**src/rtl/mem_arbiter.sv**
```systemverilog
// Two-core memory arbiter: class priority write > data read > instruction read,
// per-class round-robin between cores, and a starvation override for instruction fetches.
module mem_arbiter #(
   parameter int unsigned CPUS         = 2,
   parameter int unsigned STARVE_LIMIT = 4
) (
   input  logic                 CLK,
   input  logic                 nRST,
   input  logic [CPUS-1:0]      iREN,
   input  logic [CPUS*32-1:0]   iaddr,
   input  logic [CPUS-1:0]      dREN,
   input  logic [CPUS-1:0]      dWEN,
   input  logic [CPUS*32-1:0]   daddr,
   input  logic [CPUS*32-1:0]   dstore,
   output logic [CPUS-1:0]      iwait,
   output logic [CPUS-1:0]      dwait,
   output logic [CPUS*32-1:0]   iload,
   output logic [CPUS*32-1:0]   dload,
   output logic                 ramREN,
   output logic                 ramWEN,
   output logic [31:0]          ramaddr,
   output logic [31:0]          ramstore,
   input  logic [31:0]          ramload,
   input  logic [1:0]           ramstate
);

   // ramstate encoding: FREE=0, BUSY=1, ACCESS=2, ERROR=3
   localparam logic [1:0] RAM_ACCESS = 2'd2;
   localparam int unsigned CNT_W = $clog2(STARVE_LIMIT + 1);
   localparam logic [CNT_W-1:0] STARVE_MAX = CNT_W'(STARVE_LIMIT);

   typedef enum logic {StIdle, StServe} state_t;
   typedef enum logic [1:0] {ClsWrite, ClsRead, ClsInstr} cls_t;

   state_t           r_state, w_state_next;
   cls_t             r_cls, w_cls_next, w_win_cls;
   logic             r_core, w_core_next, w_win_core;
   logic [2:0]       r_ptr, w_ptr_next;   // one bit per class: core favoured on the next tie
   logic [CNT_W-1:0] r_starve, w_starve_next;

   logic [CPUS-1:0]  w_wr_req, w_rd_req, w_win_req;
   logic             w_win_ptr, w_any_req, w_starved, w_active, w_done;
   logic [31:0]      w_iaddr_g, w_daddr_g, w_dstore_g;

   // A core asserting both dREN and dWEN is treated as a write
   assign w_wr_req  = dWEN;
   assign w_rd_req  = dREN & ~dWEN;
   assign w_any_req = (|dWEN) | (|dREN) | (|iREN);
   assign w_starved = (r_starve == STARVE_MAX) && (iREN != '0);

   assign w_iaddr_g  = r_core ? iaddr[63:32]  : iaddr[31:0];
   assign w_daddr_g  = r_core ? daddr[63:32]  : daddr[31:0];
   assign w_dstore_g = r_core ? dstore[63:32] : dstore[31:0];

   // Winner selection, only consumed in StIdle
   always_comb begin
      w_win_cls = ClsInstr;
      w_win_req = iREN;
      w_win_ptr = r_ptr[2];
      if (!w_starved) begin
         if (|w_wr_req) begin
            w_win_cls = ClsWrite;
            w_win_req = w_wr_req;
            w_win_ptr = r_ptr[0];
         end else if (|w_rd_req) begin
            w_win_cls = ClsRead;
            w_win_req = w_rd_req;
            w_win_ptr = r_ptr[1];
         end
      end
      w_win_core = w_win_req[w_win_ptr] ? w_win_ptr : ~w_win_ptr;
   end

   always_comb begin
      unique case (r_cls)
         ClsWrite: w_active = dWEN[r_core];
         ClsRead:  w_active = dREN[r_core];
         default:  w_active = iREN[r_core];
      endcase
   end

   always_comb begin
      w_state_next = r_state;
      w_cls_next   = r_cls;
      w_core_next  = r_core;
      w_ptr_next   = r_ptr;
      w_done       = 1'b0;
      iwait        = '1;
      dwait        = '1;
      iload        = '0;
      dload        = '0;
      ramREN       = 1'b0;
      ramWEN       = 1'b0;
      ramaddr      = '0;
      ramstore     = '0;
      unique case (r_state)
         StIdle: begin
            if (w_any_req) begin
               w_state_next = StServe;
               w_cls_next   = w_win_cls;
               w_core_next  = w_win_core;
            end
         end
         StServe: begin
            // A withdrawn grant abandons the transfer without a completion pulse
            if (!w_active) begin
               w_state_next = StIdle;
            end else begin
               unique case (r_cls)
                  ClsWrite: begin
                     ramWEN   = 1'b1;
                     ramaddr  = w_daddr_g;
                     ramstore = w_dstore_g;
                  end
                  ClsRead: begin
                     ramREN  = 1'b1;
                     ramaddr = w_daddr_g;
                  end
                  default: begin
                     ramREN  = 1'b1;
                     ramaddr = w_iaddr_g;
                  end
               endcase
               if (ramstate == RAM_ACCESS) begin
                  w_done       = 1'b1;
                  w_state_next = StIdle;
                  unique case (r_cls)
                     ClsWrite: begin
                        dwait[r_core] = 1'b0;
                        w_ptr_next[0] = ~r_core;
                     end
                     ClsRead: begin
                        dwait[r_core] = 1'b0;
                        w_ptr_next[1] = ~r_core;
                        if (r_core) dload[63:32] = ramload;
                        else        dload[31:0]  = ramload;
                     end
                     default: begin
                        iwait[r_core] = 1'b0;
                        w_ptr_next[2] = ~r_core;
                        if (r_core) iload[63:32] = ramload;
                        else        iload[31:0]  = ramload;
                     end
                  endcase
               end
            end
         end
         default: w_state_next = StIdle;
      endcase
   end

   // Consecutive data completions while a fetch waits; saturates at the limit
   always_comb begin
      w_starve_next = r_starve;
      if (iREN == '0) begin
         w_starve_next = '0;
      end else if (w_done) begin
         if (r_cls == ClsInstr) begin
            w_starve_next = '0;
         end else if (r_starve != STARVE_MAX) begin
            w_starve_next = r_starve + 1'b1;
         end
      end
   end

   always_ff @(posedge CLK or negedge nRST) begin
      if (!nRST) begin
         r_state  <= StIdle;
         r_cls    <= ClsWrite;
         r_core   <= 1'b0;
         r_ptr    <= '0;
         r_starve <= '0;
      end else begin
         r_state  <= w_state_next;
         r_cls    <= w_cls_next;
         r_core   <= w_core_next;
         r_ptr    <= w_ptr_next;
         r_starve <= w_starve_next;
      end
   end

endmodule

```
**config.mk**
```make
export PLATFORM = asap7
export DESIGN_NAME = mem_arbiter
export DESIGN_NICKNAME = d
export VERILOG_FILES = /design/src/rtl/mem_arbiter.sv
export SDC_FILE = /design/constraint.sdc
export NUM_CORES = 1
export LEC_CHECK = 0
export BUFFER_PORTS_ARGS = -buffer_cell BUFx2_ASAP7_75t_R
export CAP_MARGIN = 20
export CORE_AREA = 1 1 13.9 14.1
export CORNER = BC
export DETAILED_ROUTE_END_ITERATION = 10
export DIE_AREA = 0 0 14.9 15.1
export PLACE_DENSITY = 0.78
export RECOVER_POWER = 50
export SLEW_MARGIN = 0
export SYNTH_ARGS = -nofsm -noshare
export SYNTH_HDL_FRONTEND = slang
export SYNTH_SLANG_ARGS = --single-unit
```
**constraint.sdc**
```tcl
# times in ps, capacitances in fF
create_clock -name CLK -period 386 [get_ports CLK]
set_input_delay 77.2 -clock CLK [delete_from_list [all_inputs] [get_ports CLK]]
set_output_delay 77.2 -clock CLK [all_outputs]
set_load 2 [all_outputs]
```
==> flow_summary.toml, run 1 <==
[global_routing]
grt_usage_pct = 11.2
overflow = 0
grt_pass1_wl_microns = 3270
grt_start_max_net_pins = 70
grt_pass1_vias = 6336

[yosys]
ys_seq_elements = 10
synth_common_cells = "AND2x2 (204), AO21x1 (106), AND2x4 (57)"
synth_comb_area_leader = "simple AND/OR/NAND/NOR gates"
syn_avg_cell_area_sq_um = 0.101
synth_area_leaders = "AND2x2 (32%), AO21x1 (17%), AND2x4 (15%), OA211x2 (6.9%), DFFASRHQNx1 (6.8%)"
ys_seq_area_share_pct = 6.76
synth.top_cell.area_share_pct = 31.8
yosys.area.top_type = "AND2x2"
ys.flop_type = "DFFASRHQNx1"
syn_inst = 555
synth.most_common_cell = "AND2x2"
synth_xor_area_share_pct = 0
synthAdderAreaFrac_pct = 0
yosysUniqueCellTypes = 28
async_reset_ff_share_pct = 100
yosys_warnings = 1
synthSimpleGateAreaFrac_pct = 57.3
synth_area_sq_um = 56.1
synth_compound_area_share_pct = 26.7

[route]
route.detailed.drc = 0
drt_iter0_markers = 211
drtPass1Iterations = 4
via_per_inst = 6.32
wirelength_microns = 2220
wl_per_cell_microns = 2.12
ant_nets = 0
vias = 6643

[clocking]
numClockSinks = 10
cts_buffers = 3
ctsResizeCount = 0
cts_tree = "done"
clkTransAtPathRegs_ps = 10
cts_max_level = 1
clk_latency_ps = 35
hold_buffers = 0
ctsRootBufferMaster = "BUFx4"
cts_setup_buffers = 0
cts_buffer_depth = 2

[critical_path]
r2r_start = "r_core"
ff2ff_setup_slack_ps = 139
worstRegToRegCells = 7
path_max_fanout = 67
cp.arrival_ps = 292
critical_path_class = "reg2out"
required_ps = 309
cp-end-kind = "output pin"
slowest_stage = "DFFASRHQNx1"
r2r-end = "r_starve[2]"
worst_path_largest_cell_delay_ps = 58
startpoint = "r_core"
worstPathCellList = "INVx1, BUFx3, AO21x1, AND2x2, BUFx2"
cp-endpoint = "ramstore[5]"
crit_path_start_kind = "register"

[sta]
finalHoldViolations = 0
rsz0062_at_grt = "no"
setup_viol = 0
max_freq_mhz = 2710
fin_crit_sh_pct = 95.7
slew_headroom_pct = 31.9
worstMarginPinSlew_ps = 218
post-route-min-period_ps = 369
fin_worst_skew_ps = 1.16
maxSlewViolCount = 0
finalSetupTns_ps = 0

[placement]
portBuffers = 431
place_congestion = 0.620
dpl_cell_area_sq_um = 87.2
hpwl_microns = 1870

[layout]
fin_nets = 1191
area_growth_pct = 55.7
post-route-util_pct = 52.4
drive_gt1_share_pct = 81.7
diodes = 0
finalInstanceArea_sq_um = 87.3
nFillCells = 894

[run]
drv_cap = 0

[die]
core_area_sq_um = 167
die_w_microns = 14.9
io_pins = 432
die_y_microns = 15.1
initial_core_util_pct = 33.7
die_area_sq_um = 225
rows = 48

[pwr]
power_mw = 1.13
p_per_area_mw_per_mm2 = 13000
ir_drop_mv = 6.53
p_leak_nw = 67.4

[min_path]
min_path_type = "reg2reg"

[outcome]
outcome = "complete, no violations"
[power breakdown]
group,internal [mW],total (mW),switching (mW),leakage (nW)
combinational,0.560,1.02,0.465,66.0
sequential,0.0570,0.0786,0.0216,1.14
clock,0.0185,0.0309,0.0123,0.228
[sequential cells by signal, summed over array words and instances (netlist names)]
signal / count
r_ptr: 3
r_state: 1
r_starve: 3
r_core: 1
r_cls: 2
[cells in the final DEF, fill, tap and decap left out]
| cell type | count |
|---|---|
| OR2x2 | 35 |
| AND2x2 | 204 |
| DFFASRHQNx1 | 10 |
| OR3x1 | 2 |
| AND4x1 | 6 |
| TIEHIx1 | 10 |
| BUFx3 | 2 |
| AND3x1 | 2 |
| AND5x1 | 1 |
| AOI22x1 | 1 |
| NAND3x1 | 3 |
| OAI21x1 | 3 |
| AND2x4 | 57 |
| NAND2x1 | 6 |
| AO21x1 | 106 |
| BUFx2 | 435 |
| OA21x2 | 5 |
| AND3x4 | 2 |
| NOR2x1 | 4 |
| INVx1 | 14 |
| AOI21x1 | 4 |
| OA211x2 | 33 |
| AO222x2 | 1 |
| BUFx4 | 3 |
| BUFx6f | 2 |
| AO32x1 | 2 |
| INVx2 | 1 |
| OR4x1 | 1 |
[logic make-up (layout without fill, tap and decap cells)]
logic type | count (synthesis) | in the layout
other | 1 | 10
AOI/OAI and AO/OA | 155 | 155
and+or+nand+nor | 323 | 323
DFF | 10 | 10
buffers and inverters | 66 | 457
[per-stage QoR]
step | cells | hold WS, ps | setup WS, ps
6_report | 1051 | 40.3 | 16.5
3_3_place_gp | 1048 | 40.1 | 43.2
3_5_place_dp | 1048 | 40.3 | 42.9
4_1_cts | 1051 | 40.6 | 27.0
2_1_floorplan | 564 | 38.0 | 88.1
5_1_grt | 1051 | 41.5 | 16.6
[area by class of cell]
| type | instances | area (sq um) | share of cell area (%) |
|---|---|---|---|
| multi-input cells | 478 | 47.2 | 54.0 |
| repair buffers | 439 | 32.2 | 36.8 |
| flip-flops and latches | 10 | 3.79 | 4.34 |
| well taps | 96 | 2.80 | 3.20 |
| inverters | 15 | 0.671 | 0.768 |
| tie cells | 10 | 0.437 | 0.501 |
| clock buffers | 3 | 0.306 | 0.351 |
[worst max-delay path: cells and delay by family (launching register included)]
| family | cells | cell delay [ps] |
|---|---|---|
| buffers and inverters | 3 | 74 |
| flip-flops | 1 | 58 |
| AO/OA/AOI/OAI | 1 | 45 |
| AND/OR/NAND/NOR | 1 | 16 |
[how the worst min path moves through the flow]
stage	start	end	slack, ps	cells after the start
finish	r_ptr[1]	r_ptr[1]	40	1
global route	nRST	r_ptr[2]	41	1
CTS	r_ptr[1]	r_ptr[1]	41	1
detailed placement	r_ptr[1]	r_ptr[1]	40	1
global placement	r_ptr[1]	r_ptr[1]	40	1
floorplan	r_ptr[2]	r_ptr[2]	38	1
[routing by layer]
metal / vias to the layer above / routed length (microns) / GRT usage (%)
M3: 656 / 868 / 19.2
M6: 0 / 0 / 0
M1: 2610 / - / -
M5: 4 / 247 / 6.56
M2: 3124 / 677 / 21.1
M7: - / 0 / 0
M4: 249 / 430 / 8.91
No activity file was read; power rests on OpenSTA's default activity.
==> run 2: changes to the inputs <==
==> constraint.sdc (replaced) <==
# times in ps, capacitances in fF
create_clock -name CLK -period 390 [get_ports CLK]
set_input_delay 78 -clock CLK [delete_from_list [all_inputs] [get_ports CLK]]
set_output_delay 78 -clock CLK [all_outputs]
set_load 2 [all_outputs]
==> run 2 against run 1 <==
Net effect: global-route usage barely moved; worst hold slack improved by 0.23 ps; wire length fell by 0.94%; clock power rose by 42%; core utilization rose by 0.11 points; largest cell class unchanged; sequential share of layout area barely moved; design area rose by 0.22%; critical path depth rose by 2; largest power group unchanged; clock skew fell by 0.054 ps; final cell count barely moved.
==> flow_summary.toml, run 2 (synthesized netlist as in run 1, its figures left out) <==
[outcome]
outcome = "complete, no violations"

[placement]
place_ws_ps = 46.9
hpwl_microns = 1860
portBuffers = 431
dpl_cell_area_sq_um = 87.2
place_congestion = 0.620
dp.cells = 1048

[critical_path]
required_ps = 312
r2r_start = "r_core"
critical_path_class = "reg2out"
ff2ff_setup_slack_ps = 143
r2r-end = "r_starve[2]"
crit_path_start_kind = "register"
cp.arrival_ps = 288
path_max_fanout = 33
worstRegToRegCells = 7
cp-end-kind = "output pin"

[clocking]
numClockSinks = 10
ctsResizeCount = 0
cts_buffer_depth = 2
clkTransAtPathRegs_ps = 11
clk_latency_ps = 36
cts_setup_buffers = 0
cts_buffers = 3
ctsRootBufferMaster = "BUFx4"
cts_tree = "done"
hold_buffers = 0
cts_max_level = 1

[die]
rows = 48
io_pins = 432
die_area_sq_um = 225
core_area_sq_um = 167
die_w_microns = 14.9
die_y_microns = 15.1
initial_core_util_pct = 33.7

[route]
vias = 6670
ant_nets = 0
wl_per_cell_microns = 2.09
route.detailed.drc = 0
drt_iter0_markers = 177
via_per_inst = 6.34
wirelength_microns = 2200
drtPass1Iterations = 4
route.m3.wl_microns = 880
wl_m2_microns = 689
wl_m4_microns = 421

[min_path]
min_path_cells = 1
min_path_type = "reg2reg"
hold_end = "r_ptr[1]"
hold_start = "r_ptr[1]"

[layout]
diodes = 0
area_growth_pct = 56.1
finalInstanceArea_sq_um = 87.5
mostFrequentLayoutCell = "BUFx2"
drive_gt1_share_pct = 81.8
fin_nets = 1191
final_cells = 1052
mostFrequentLayoutCells = "BUFx2 (435), AND2x2 (204), AO21x1 (106)"
top_regs = "r_ptr: 3 flops, r_starve: 3 flops, r_cls: 2 flops"
post-route-util_pct = 52.6

[sta]
slew_headroom_pct = 42.4
finalWorstSetupSlack_ps = 24.1
whs_ps = 40.6
post-route-min-period_ps = 366
worstMarginPinSlew_ps = 184
rsz0062_at_grt = "no"
setup_viol = 0
finalHoldViolations = 0
max_freq_mhz = 2730
fin_worst_skew_ps = 1.11
finalSetupTns_ps = 0
maxSlewViolCount = 0
fin_crit_sh_pct = 93.8

[pwr]
p_per_area_mw_per_mm2 = 12900
p_leak_nw = 67.6
ir_drop_mv = 5.78
power_mw = 1.13

[run]
drv_cap = 0

[global_routing]
grt_usage_pct = 11.2
grt_pass1_vias = 6456
grt_pass1_wl_microns = 3280
overflow = 0
grt_start_max_net_pins = 70
==> run 2: changes by cell type in the layout (fill, tap and decap cells not counted) <==
cell,previous run,this run
BUFx8,0,1
INVx1,14,13
INVx2,1,2
==> run 2: critical path, cell delays in order, from the launching register on <==
cell and delay, ps:
DFFASRHQNx1 58, INVx1 25, AO21x1 22, AO32x1 27, OA21x2 22, AND3x4 38, AND2x4 27, BUFx2 15
==> run 2: report_power, final <==
| group | total (mW) | internal (mW) | switching, mW |
|---|---|---|---|
| Sequential | 0.0774 | 0.0564 | 0.0211 |
| Combinational | 1.01 | 0.553 | 0.458 |
| Clock | 0.0439 | 0.0297 | 0.0141 |
==> run 2: cell type report <==
type / count / area [sq um]
Fill cell: 965 / 79.0
Tie cell: 10 / 0.437
Clock buffer: 4 / 0.481
Multi-Input combinational cell: 478 / 47.2
Tap cell: 96 / 2.80
Sequential cell: 10 / 3.79
Inverter: 15 / 0.685
Timing Repair Buffer: 439 / 32.2
==> run 2: metal layers <==
layer  share of wire (%)  global-route usage (%)  vias up
M2                    31                    21.1     3199
M7                     0                       0        -
M4                    19                    9.01      226
M1                     -                       -     2611
M5                   9.6                    5.67        4
M3                    40                    19.7      630
M6                     0                       0        0
==> run 2: worst max-delay path by stage <==
stage | to | cells past startpoint | startpoint
finish | iload[10] | 7 | r_core
global route | iload[37] | 7 | r_core
CTS | iload[38] | 5 | r_core
detailed placement | iload[7] | 8 | iREN[0]
global placement | iload[37] | 8 | iREN[0]
floorplan | iload[32] | 8 | iREN[0]
==> run 3: changes to the inputs <==
==> constraint.sdc (replaced) <==
# times in ps, capacitances in fF
create_clock -name CLK -period 470 [get_ports CLK]
set_input_delay 94 -clock CLK [delete_from_list [all_inputs] [get_ports CLK]]
set_output_delay 94 -clock CLK [all_outputs]
set_load 2 [all_outputs]
==> run 3 against run 2 <==
Net effect: clock skew grew 0.50 ps; clock power shrank 41%; sequential share of layout area is essentially flat; total power shrank 18%; design area shrank 0.40%; flip-flop and latch count is the same; largest power group unchanged; non-clock buffer count shrank 1.
==> flow_summary.toml, run 3 (synthesized netlist as in run 1, its figures left out) <==
[route]
drt_iter0_markers = 165
wl_per_cell_microns = 2.11
route.detailed.drc = 0
drtPass1Iterations = 4
via_per_inst = 6.34
wirelength_microns = 2210
vias = 6658
ant_nets = 0

[die]
die_y_microns = 15.1
core_area_sq_um = 167
initial_core_util_pct = 33.7
io_pins = 432
die_area_sq_um = 225
die_w_microns = 14.9
rows = 48

[placement]
place_ws_ps = 68.5
dp.cells = 1047
portBuffers = 431
hpwl_microns = 1860
place_congestion = 0.640

[critical_path]
cp.arrival_ps = 337
slowest_stage = "DFFASRHQNx1"
cp_common_cell = "BUFx2"
required_ps = 376
worst_path_largest_cell_delay_ps = 62
r2r_start = "r_core"
ff2ff_setup_slack_ps = 199
startpoint = "r_core"
critical_path_class = "reg2out"
cp-end-kind = "output pin"
crit_path_start_kind = "register"
path_max_fanout = 37
worstPathCellList = "INVx3, AO21x1, AND4x1, BUFx2, OR2x2, OA211x2, BUFx2"

[sta]
finalHoldViolations = 0
maxSlewViolCount = 0
finalWorstSetupSlack_ps = 39.4
rsz0062_at_grt = "no"
post-route-min-period_ps = 431
fin_worst_skew_ps = 1.61
max_freq_mhz = 2320
worstMarginPinSlew_ps = 186
finalSetupTns_ps = 0
slew_headroom_pct = 42.0
setup_viol = 0
fin_crit_sh_pct = 91.6

[global_routing]
grt_pass1_wl_microns = 3280
grt_start_max_net_pins = 70
grt_usage_pct = 11.2
overflow = 0
grt_pass1_vias = 6377

[min_path]
min_path_type = "reg2reg"
hold_start = "r_ptr[2]"

[clocking]
hold_buffers = 0
cts_buffers = 3
numClockSinks = 10
clk_latency_ps = 36
ctsRootBufferMaster = "BUFx4"
cts_setup_buffers = 0
cts_max_level = 1
cts_buffer_depth = 2
cts_tree = "done"
ctsResizeCount = 0
clkTransAtPathRegs_ps = 11

[layout]
diodes = 0
mostFrequentLayoutCells = "BUFx2 (435), AND2x2 (204), AO21x1 (106)"
area_growth_pct = 55.4
fin_nets = 1190
mostFrequentLayoutCell = "BUFx2"
drive_gt1_share_pct = 81.9
nFillCells = 913
final_cells = 1050
top_regs = "r_ptr: 3 flops, r_starve: 3 flops, r_cls: 2 flops"

[pwr]
intPower_mw = 0.524
ir_drop_mv = 4.06
p_seq_share_pct = 6.8
clockPowerShare_pct = 2.8
p_per_area_mw_per_mm2 = 10700
p_leak_nw = 67.2
p_sw_share_pct = 43.8
power_switching_mw = 0.409
pwr-share-comb_pct = 90.4

[outcome]
outcome = "complete, no violations"

[run]
drv_cap = 0
[run 3: final timing paths]
check | to | cells after the start
setup / recovery | ramaddr[2] | 7
hold / removal | r_ptr[2] | 1
setup reg to reg | r_state | 6
hold reg to reg | r_ptr[2] | 1
max in group asynchronous | r_starve[2] | 1
min in group asynchronous | r_ptr[2] | 1
[run 3: worst max-delay path, delay by kind of cell (launching register included)]
| family | cells | cell delay [ps] |
|---|---|---|
| flip-flops | 1 | 62 |
| AND/OR/NAND/NOR | 2 | 60 |
| AO/OA/AOI/OAI | 2 | 77 |
| buffers and inverters | 3 | 79 |
[run 3: final cells by class]
cell class	instances	area, sq um	share of cell area [%]
multi-input cells	478	47.2	54.1
repair buffers	438	32.0	36.7
flip-flops and latches	10	3.79	4.35
well taps	96	2.80	3.21
inverters	15	0.714	0.819
tie cells	10	0.437	0.502
clock buffers	3	0.306	0.351
[run 3: through the flow]
step	instance area, sq um	power [mW]	hold WS (ps)	utilization, %
after global placement	86.9	0.897	40.6	52.2
after floorplan	56.5	0.736	38.0	-
after global routing	87.2	0.965	41.6	52.3
after CTS	87.2	0.928	40.7	52.4
after detailed placement	86.9	0.901	40.3	52.2
final	87.2	0.933	40.5	52.3
[run 3: power groups by stage]
stage	Sequential [mW]	Clock (mW)	Combinational [mW]
after floorplan	0.0570	0	0.679
after global placement	0.0641	0	0.833
after detailed placement	0.0644	0	0.837
after CTS	0.0637	0.0265	0.838
after global routing	0.0645	0.0275	0.873
final	0.0636	0.0260	0.844
[run 3: layer usage]
layer	wire [microns]	vias to the layer above	GRT usage, %
M3	903	655	20.6
M1	-	2608	-
M7	0	-	0
M2	675	3170	21.1
M5	212	2	5.53
M4	419	223	8.39
M6	0	0	0
